### src/rtl/mc_bus_bridge.sv
// MCU async parallel bus to clock-domain bridge.
// Register strobes, TX/RX data-window FIFOs, IRQs, pad drive enable.
module mc_bus_bridge_fifo #(
   parameter int W  = 16,
   parameter int AW = 4
) (
   input  logic         clock,
   input  logic         reset,
   input  logic         push,
   input  logic [W-1:0] din,
   input  logic         pop,
   output logic [W-1:0] head,
   output logic         full,
   output logic         empty
);
   logic [W-1:0] mem [2**AW];
   logic [AW:0]  wp;
   logic [AW:0]  rp;
   logic         do_push;
   logic         do_pop;

   assign empty   = (wp == rp);
   assign full    = (wp[AW] != rp[AW]) && (wp[AW-1:0] == rp[AW-1:0]);
   assign do_pop  = pop && !empty;
   // a pop in the same cycle frees the slot, so a push at full still lands
   assign do_push = push && (!full || do_pop);
   assign head    = mem[rp[AW-1:0]];

   always_ff @(posedge clock) begin
      if (reset) begin
         wp <= '0;
         rp <= '0;
      end else begin
         if (do_push) wp <= wp + (AW+1)'(1);
         if (do_pop)  rp <= rp + (AW+1)'(1);
      end
   end

   always_ff @(posedge clock) begin
      if (do_push) mem[wp[AW-1:0]] <= din;
   end
endmodule

module mc_bus_bridge #(
   parameter int DATA_WIDTH = 16,
   parameter int ADDR_WIDTH = 6,
   parameter int FIFO_AW    = 4
) (
   input  logic                  clock,
   input  logic                  reset,
   input  logic                  mc_ce,
   input  logic                  mc_we,
   input  logic                  mc_oe,
   input  logic [ADDR_WIDTH-1:0] mc_add,
   input  logic [DATA_WIDTH-1:0] mc_data_in,
   output logic [DATA_WIDTH-1:0] mc_data_out,
   output logic                  mc_data_oe,
   output logic                  reg_wr,
   output logic [ADDR_WIDTH-1:0] reg_addr,
   output logic [DATA_WIDTH-1:0] reg_wdata,
   input  logic [DATA_WIDTH-1:0] reg_rdata,
   output logic [DATA_WIDTH-1:0] tx_data,
   output logic                  tx_valid,
   input  logic                  tx_ready,
   input  logic [DATA_WIDTH-1:0] rx_data,
   input  logic                  rx_valid,
   output logic                  rx_ready,
   output logic                  irq0,
   output logic                  irq1
);
   localparam logic [ADDR_WIDTH-1:0] A_FIFO = '0;
   localparam logic [ADDR_WIDTH-1:0] A_CTRL = '1;

   // bit 0 = s1, bit 1 = s2, bit 2 = s3
   logic [2:0]            ce_s;
   logic [2:0]            we_s;
   logic [2:0]            oe_s;
   logic [ADDR_WIDTH-1:0] add_s1, add_s2, add_s3;
   logic [DATA_WIDTH-1:0] dat_s1, dat_s2, dat_s3;
   logic [2:0]            warm;

   logic wr_pend, rd_act, rd_pop;
   logic tx_ovf, rx_unf;
   logic [ADDR_WIDTH-1:0] reg_addr_q;

   logic we_fall, we_rise, commit;
   logic rd_start, rd_end, rd_fifo, rd_ctrl, rd_reg;
   logic wr_fifo, wr_ctrl, wr_reg;
   logic tx_push, tx_pop, tx_full, tx_empty, tx_drop;
   logic rx_pop, rx_full, rx_empty;
   logic [DATA_WIDTH-1:0] rx_head;
   logic [DATA_WIDTH-1:0] status;
   logic [DATA_WIDTH-1:0] rd_word;

   always_ff @(posedge clock) begin
      if (reset) begin
         ce_s   <= '1;
         we_s   <= '1;
         oe_s   <= '1;
         add_s1 <= '0;
         add_s2 <= '0;
         add_s3 <= '0;
         dat_s1 <= '0;
         dat_s2 <= '0;
         dat_s3 <= '0;
         warm   <= '0;
      end else begin
         ce_s   <= {ce_s[1:0], mc_ce};
         we_s   <= {we_s[1:0], mc_we};
         oe_s   <= {oe_s[1:0], mc_oe};
         add_s1 <= mc_add;
         add_s2 <= add_s1;
         add_s3 <= add_s2;
         dat_s1 <= mc_data_in;
         dat_s2 <= dat_s1;
         dat_s3 <= dat_s2;
         warm   <= {warm[1:0], 1'b1};
      end
   end

   // edges only count once s2/s3 hold real samples taken after reset
   assign we_fall  = warm[2] && !we_s[1] && we_s[2];
   assign we_rise  = we_s[1] && !we_s[2];
   assign commit   = wr_pend && we_rise && !ce_s[2];
   assign rd_start = warm[2] && !oe_s[1] && oe_s[2] && !ce_s[1] && we_s[1];
   assign rd_end   = rd_act && oe_s[1] && !oe_s[2];

   assign wr_fifo = (add_s3 == A_FIFO);
   assign wr_ctrl = (add_s3 == A_CTRL);
   assign wr_reg  = commit && !wr_fifo && !wr_ctrl;
   assign rd_fifo = (add_s2 == A_FIFO);
   assign rd_ctrl = (add_s2 == A_CTRL);
   assign rd_reg  = rd_start && !rd_fifo && !rd_ctrl;

   assign tx_push = commit && wr_fifo;
   assign tx_pop  = tx_valid && tx_ready;
   assign tx_drop = tx_push && tx_full && !tx_pop;
   assign rx_pop  = rd_end && rd_pop;

   assign status = {{(DATA_WIDTH-6){1'b0}}, rx_unf, tx_ovf,
                    rx_full, rx_empty, tx_full, tx_empty};

   always_comb begin
      rd_word = reg_rdata;
      unique case (1'b1)
         rd_fifo: rd_word = rx_empty ? '0 : rx_head;
         rd_ctrl: rd_word = status;
         default: rd_word = reg_rdata;
      endcase
   end

   always_ff @(posedge clock) begin
      if (reset) begin
         wr_pend     <= 1'b0;
         rd_act      <= 1'b0;
         rd_pop      <= 1'b0;
         tx_ovf      <= 1'b0;
         rx_unf      <= 1'b0;
         reg_wr      <= 1'b0;
         reg_addr_q  <= '0;
         reg_wdata   <= '0;
         mc_data_out <= '0;
         mc_data_oe  <= 1'b0;
      end else begin
         if (we_fall)      wr_pend <= 1'b1;
         else if (we_rise) wr_pend <= 1'b0;
         if (rd_start) begin
            rd_act      <= 1'b1;
            rd_pop      <= rd_fifo && !rx_empty;
            mc_data_out <= rd_word;
            reg_addr_q  <= add_s2;
         end else if (rd_end) begin
            rd_act <= 1'b0;
            rd_pop <= 1'b0;
         end
         tx_ovf <= (tx_ovf && !(commit && wr_ctrl && dat_s3[0])) || tx_drop;
         rx_unf <= (rx_unf && !(commit && wr_ctrl && dat_s3[1]))
                   || (rd_start && rd_fifo && rx_empty);
         reg_wr <= wr_reg;
         if (wr_reg) begin
            reg_addr_q <= add_s3;
            reg_wdata  <= dat_s3;
         end
         mc_data_oe <= !oe_s[1] && !ce_s[1];
      end
   end

   assign reg_addr = rd_reg ? add_s2 : reg_addr_q;

   mc_bus_bridge_fifo #(.W(DATA_WIDTH), .AW(FIFO_AW)) u_tx (
      .clock (clock),
      .reset (reset),
      .push  (tx_push),
      .din   (dat_s3),
      .pop   (tx_ready),
      .head  (tx_data),
      .full  (tx_full),
      .empty (tx_empty)
   );

   mc_bus_bridge_fifo #(.W(DATA_WIDTH), .AW(FIFO_AW)) u_rx (
      .clock (clock),
      .reset (reset),
      .push  (rx_valid),
      .din   (rx_data),
      .pop   (rx_pop),
      .head  (rx_head),
      .full  (rx_full),
      .empty (rx_empty)
   );

   assign tx_valid = !tx_empty;
   assign rx_ready = !rx_full;
   assign irq0     = !rx_empty;
   assign irq1     = tx_ovf || rx_unf;
endmodule

### config.mk
export PLATFORM = asap7
export DESIGN_NAME = mc_bus_bridge
export DESIGN_NICKNAME = d
export VERILOG_FILES = /design/src/rtl/mc_bus_bridge.sv
export SDC_FILE = /design/constraint.sdc
export NUM_CORES = 1
export LEC_CHECK = 0
export BUFFER_PORTS_ARGS = -buffer_cell BUFx2_ASAP7_75t_R
export CORE_ASPECT_RATIO = 1.75
export CORE_MARGIN = 1
export CORE_UTILIZATION = 40
export CORNER = BC
export CTS_BUF_LIST = BUFx8_ASAP7_75t_R
export DETAILED_ROUTE_END_ITERATION = 10
export HOLD_SLACK_MARGIN = 8.0
export SLEW_MARGIN = 10
export SYNTH_ARGS = -nofsm -noshare
export SYNTH_HDL_FRONTEND = slang
export SYNTH_SLANG_ARGS = --single-unit
### constraint.sdc
# times in ps, capacitances in fF
create_clock -name clock -period 740 [get_ports clock]
set_input_delay 37 -clock clock [delete_from_list [all_inputs] [get_ports clock]]
set_output_delay 37 -clock clock [all_outputs]
set_load 1 [all_outputs]
After elaboration in Yosys (flattened, before gate mapping) --
Memory sizes are Yosys's and may differ from the RTL's. A register that Yosys moved wholly into a read port is not among the register bits. Index checks and enable logic that the tools add are counted.
Operators by class: $add $sub $neg 4, equal/unequal tests 8, reduce and logical (&&, ||, !) cells 61, mux-type cells 19
Operators with widths (number):
- $logic_and 1x1->1 | 34
- $pmux 16 s2 | 1
- $add 5x1->5 const B | 4
- $mux 6 | 3
- $logic_not 1->1 | 17
- $mux 16 | 1
- $mux 4 | 4
- $eq 6x6->1 const B | 2
- $logic_not 6->1 | 2
- $eq 5x5->1 | 2
- $mux 1 | 10
- $eq 4x4->1 | 2
- $reduce_bool 2->1 | 3
- $logic_or 1x1->1 | 5
- $ne 1x1->1 | 2
Word-level totals: register bits after elaboration 143, memories 2, logic and storage cells 119, input port bits 61, RAM bits 512, output and inout bits 60
Memories:
- u_rx.mem | depth 16, width 16, read ports 1, clocked after memory_dff 1, write ports 1, RTL line 16 | logic [W-1:0] mem [2**AW];
- u_tx.mem | depth 16, width 16, read ports 1, clocked after memory_dff 1, write ports 1, RTL line 16

Depth between registers and ports, before layout --
depth in word-level cells 9, mapped depth 10, gate-level depth less buffers 6

Cells and area by module --
Synthesis repeated with hierarchy kept, for this count alone.
Unflattened totals: cells, all modules 3335, area total of the unflattened synthesis 431.699 µm²
By module, submodules not included:
- mc_bus_bridge_fifo | cells an instance 1446, times used 2, area each 184.058 µm², sequential area each 78.732 µm²
- mc_bus_bridge | cells an instance 443, times used 1, area each 63.583 µm², sequential area each 35.867 µm²

Worst setup path after synthesis --
OpenSTA, ideal clock, no wires.
path kind flip-flop to flip-flop, from register u_tx.wp[0], to memory u_tx.mem[3][10], buffers on the path 4, path slack 495.7 ps, clock period less this slack 244.3 ps, setup time 15.0 ps, required time 725.0 ps, arrival 229.3 ps, cell stages (with the launch flop) 11, cells stage by stage DFFHQNx1 BUFx6f XOR2x2 OR5x2 OA211x2 BUFx6f AND4x1 BUFx6f BUFx6f NAND2x1 OA21x2
Between the ends: cells in the longest elaborated chain, start to end 7, elaborated cells between the ends (all ways) 10, classes of those cells 2 x eq/ne; 2 x mux; 6 x reduce/logical
Ends and longest elaborated chain:
- start, declared | RTL line 17 | logic [AW:0] wp;
- start signal, assigned | RTL line 34 | if (do_push) wp <= wp + (AW+1)'(1);
- $eq 5x5->1 or $eq 4x4->1 (tied branches) | RTL line 22, 23
- $logic_not 1->1 or $logic_and 1x1->1 (tied branches) | RTL line 24, 23
- $logic_and 1x1->1 or $logic_not 1->1 (tied branches) | RTL line 24, 26
- $logic_or 1x1->1 | RTL line 26 | assign do_push = push && (!full || do_pop);
- $logic_and 1x1->1 | RTL line 26
- $mux 1 | RTL line 40 | if (do_push) mem[wp[AW-1:0]] <= din;
- $mux 1 (implied by the code) | RTL line 40
- end, declared | RTL line 16
Several ways; a longest one is shown, not always the timed one.

==> metrics.csv <==
stage,metric,value,unit
pwr,Static Leakage,323,nW
cts,worst-skew pair later-pin latency,72,ps
sta,Fin Clk Skew,5.84,ps
synth,Yosys warnings,1,
sta,post-layout min period,451,ps
finish,"Non-Filler Cell Area, Final",465,um^2
worst_setup_path,crit-path max cell delay,92,ps
finish,"commonest non-fill, non-tap cell in the layout",DFFHQNx1,
pwr,Pwr Total,0.00289,W
synth,Synth area leaders,"DFFHQNx1 44%, NAND2x1 12%, OA21x2 8.0%",
sta,final hold vios,0,
finish,Layout fillers,5285,
worst_setup_path,Worst path slowest cell,INVx2,
synth,Mean Syn Cell Area,0.131,um^2
synth,sequential element share of the synthesized area,44.4,%
synth,post-synth top area share,44.4,%
worst_setup_path,worst-path fanout max,64,
synth,top_reg_cell synth,DFFHQNx1,
sta,FMAX,2220,MHz
worst_setup_path,"Req. time, crit path",703,ps
finish,Antenna diodes,0,
worst_setup_path,CP endpoint kind,output port,
detailed_routing,number of DRC markers in iteration 0,473,
floorplan,Die W,26.9,um
finish,post-layout util,42.9,%
worst_setup_path,Startpoint Class,register,
detailed_routing,Post-route DRC,0,
sta,Rel. slew slack,20.9,%
floorplan,# IOs,121,
cts,CTS tree,built,
synth,post-synthesis cell area,435,um^2
sta,unrepaired setup endpoints after global routing,false,
global_route,grt total ovfl,0,
detailed_routing,routed wire length,10400,um
pwr,pwr dens,6220,nW/um^2
sta,Setup TNS,0,ps
synth,Synth area leader,DFFHQNx1,
cts,CTS Buffer Depth,3,
hold_path,beginning of the worst hold path,reg_rdata[7],
run,max_cap viols,0,
placement,port buffer count,120,
pwr,VDD IR-drop max,1.66,mV
finish,Layout area overhead,6.79,%
synth,synthesized net count,3378,
synth,post-synthesis cell count,3317,
cts,post_cts resized,0,
worst_setup_path,Crit path max-delay family,compound AO/OA/AOI/OAI gates,
worst_setup_path,crit path DAT,414,ps
finish,nets@finish,3502,
cts,CTS Sinks,663,
floorplan,Initial Util,40.2,%
synth,asr flop ratio synth,0,%
worst_setup_path,worst path bufs/invs,2,
outcome,outcome,finished clean,
global_route,pin count of the biggest net entering global routing,99,
sta,setup violators final,0,
detailed_routing,First-pass DRT Iterations,4,
sta,period utilization,60.9,%
global_route,number of global-route vias before repair,25000,
floorplan,overall die area,1230,um^2
global_route,first-pass GRT wire length,15100,um
cts,H-tree Lvls,3,
synth,distinct cell type count after synthesis,33,
hold_path,hold crit path type,primary input to register,
detailed_routing,DR WL/cell,2.72,um
detailed_routing,"antenna viol nets, final",0,
floorplan,total core area,1080,um^2
worst_setup_path,Crit Path Category,register to output port,
sta,Pins Over Slew Limit,0,
worst_setup_path,CP dominant cell by count,AO21x1,
cts,total CTS buffers,75,
cts,clock-pin slew on the worst setup and hold paths,12,ps
placement,"Cell Area, Placed",435,um^2
detailed_routing,via count,28400,
finish,most frequent cells in the layout,"659 x DFFHQNx1, 581 x NAND2x1, 342 x OA21x2",
placement,Placer Congestion,0.568,
finish,Reg area,193,um^2
worst_setup_path,worst-path cell chain,INVx2 > OA211x2 > OA21x2 > AO21x1 > AO21x1 > BUFx2,
sta,Worst Tran Pin Value,253,ps
global_route,Total GRT Usage,9.96,%
placement,dpl hpwl,6750,um
cts,Clk Tree Root Cell,BUFx8,
floorplan,DIE HEIGHT,45.6,um
synth,"flops & latches, synth",663,
finish,multi-input logic area,208,um^2
finish,share of cells above drive strength 1,38.0,%
detailed_routing,Vias/cell,7.44,
floorplan,site row count,161,
[power breakdown]
group          internal (W)  switching, W  total, W
logic              0.000176      0.000106  0.000283
registers           0.00147     0.0000721   0.00154
clock network      0.000574      0.000493   0.00107
[metrics by stage]
| stage | cells | hold slack, ps | worst slack [ps] |
|---|---|---|---|
| CTS | 3817 | 8.04 | 293 |
| detailed placement | 3521 | 30.6 | 343 |
| global placement | 3521 | 30.6 | 341 |
| finish | 3817 | 16.0 | 289 |
| floorplan | 3317 | 30.4 | 496 |
| global route | 3817 | 10.0 | 277 |
[per-layer routing]
metal / global-route usage, % / vias to the layer above / routed length, um
M3: 23.4 / 1009 / 5760
M1: - / 11200 / -
M2: 20.3 / 16000 / 3730
M5: 2.11 / 0 / 226
M6: 0 / 0 / 0
M7: 0 / - / 0
M4: 1.97 / 148 / 660
[registers in the layout (all words and copies together), names as in the netlist, 3 cells and up, named ones only]
name,cells
reg_addr_q,6
dat_s2,16
we_s,3
ce_s,3
u_tx.rp,5
u_rx.mem,256
reg_wdata,16
u_rx.rp,5
add_s1,6
add_s2,6
u_tx.mem,256
oe_s,3
dat_s1,16
u_rx.wp,5
dat_s3,16
warm,3
u_tx.wp,5
mc_data_out,16
add_s3,6
[layout make-up]
| class | instances | area share [%] |
|---|---|---|
| clock buffers | 92 | 3.46 |
| clock inverters | 39 | 0.427 |
| inverters | 294 | 2.78 |
| multi-input cells | 2096 | 44.7 |
| flip-flops and latches | 663 | 41.6 |
| well taps | 322 | 2.02 |
| repair buffers | 311 | 5.00 |
[synthesized netlist by cell type (9+ instances only)]
| cell | instances |
|---|---|
| DFFHQNx1 | 663 |
| NAND2x1 | 581 |
| OA21x2 | 342 |
| INVx1 | 294 |
| OA211x2 | 242 |
| AND2x2 | 219 |
| BUFx2 | 202 |
| AOI21x1 | 180 |
| AO21x1 | 120 |
| NOR2x1 | 91 |
| OR3x1 | 56 |
| AND3x1 | 53 |
| OR2x2 | 41 |
| OAI21x1 | 36 |
| BUFx3 | 35 |
| OR4x1 | 27 |
| BUFx4f | 15 |
| XNOR2x2 | 14 |
| BUFx6f | 12 |
| AO221x1 | 11 |
| OA33x2 | 11 |
| XOR2x2 | 10 |
| AND2x4 | 9 |
[tightest hold or removal path, stage by stage]
cell	delay (ps)
BUFx2	11
BUFx2	12
AND3x1	10
AO21x1	14
AO22x1	15
[kinds of logic (layout without fill, tap and decap cells)]
kind of cell	Yosys count	count (layout)	share of synthesized area, %
xor+xnor	25	25	0.925
compound gates	958	958	24.0
simple gates	1113	1113	22.8
flops	663	663	44.4
buf+inv	558	736	7.85
[what timing repair did]
item | CTS | global route
endpoints found under the hold margin | 318 | 0
setup buffers | 0 | 0
hold buffers | 165 | 0
[worst paths after layout]
check | cells past startpoint | slack, ps | to
min reg2reg | 1 | 29 | dat_s3[9]$_SDFF_PP0_
max reg2reg | 7 | 348 | mc_data_out[12]$_SDFFE_PP0P_
max | 6 | 289 | tx_data[4]
min | 5 | 16 | mc_data_out[7]$_SDFFE_PP0P_
(Power assumes the default switching activity.)
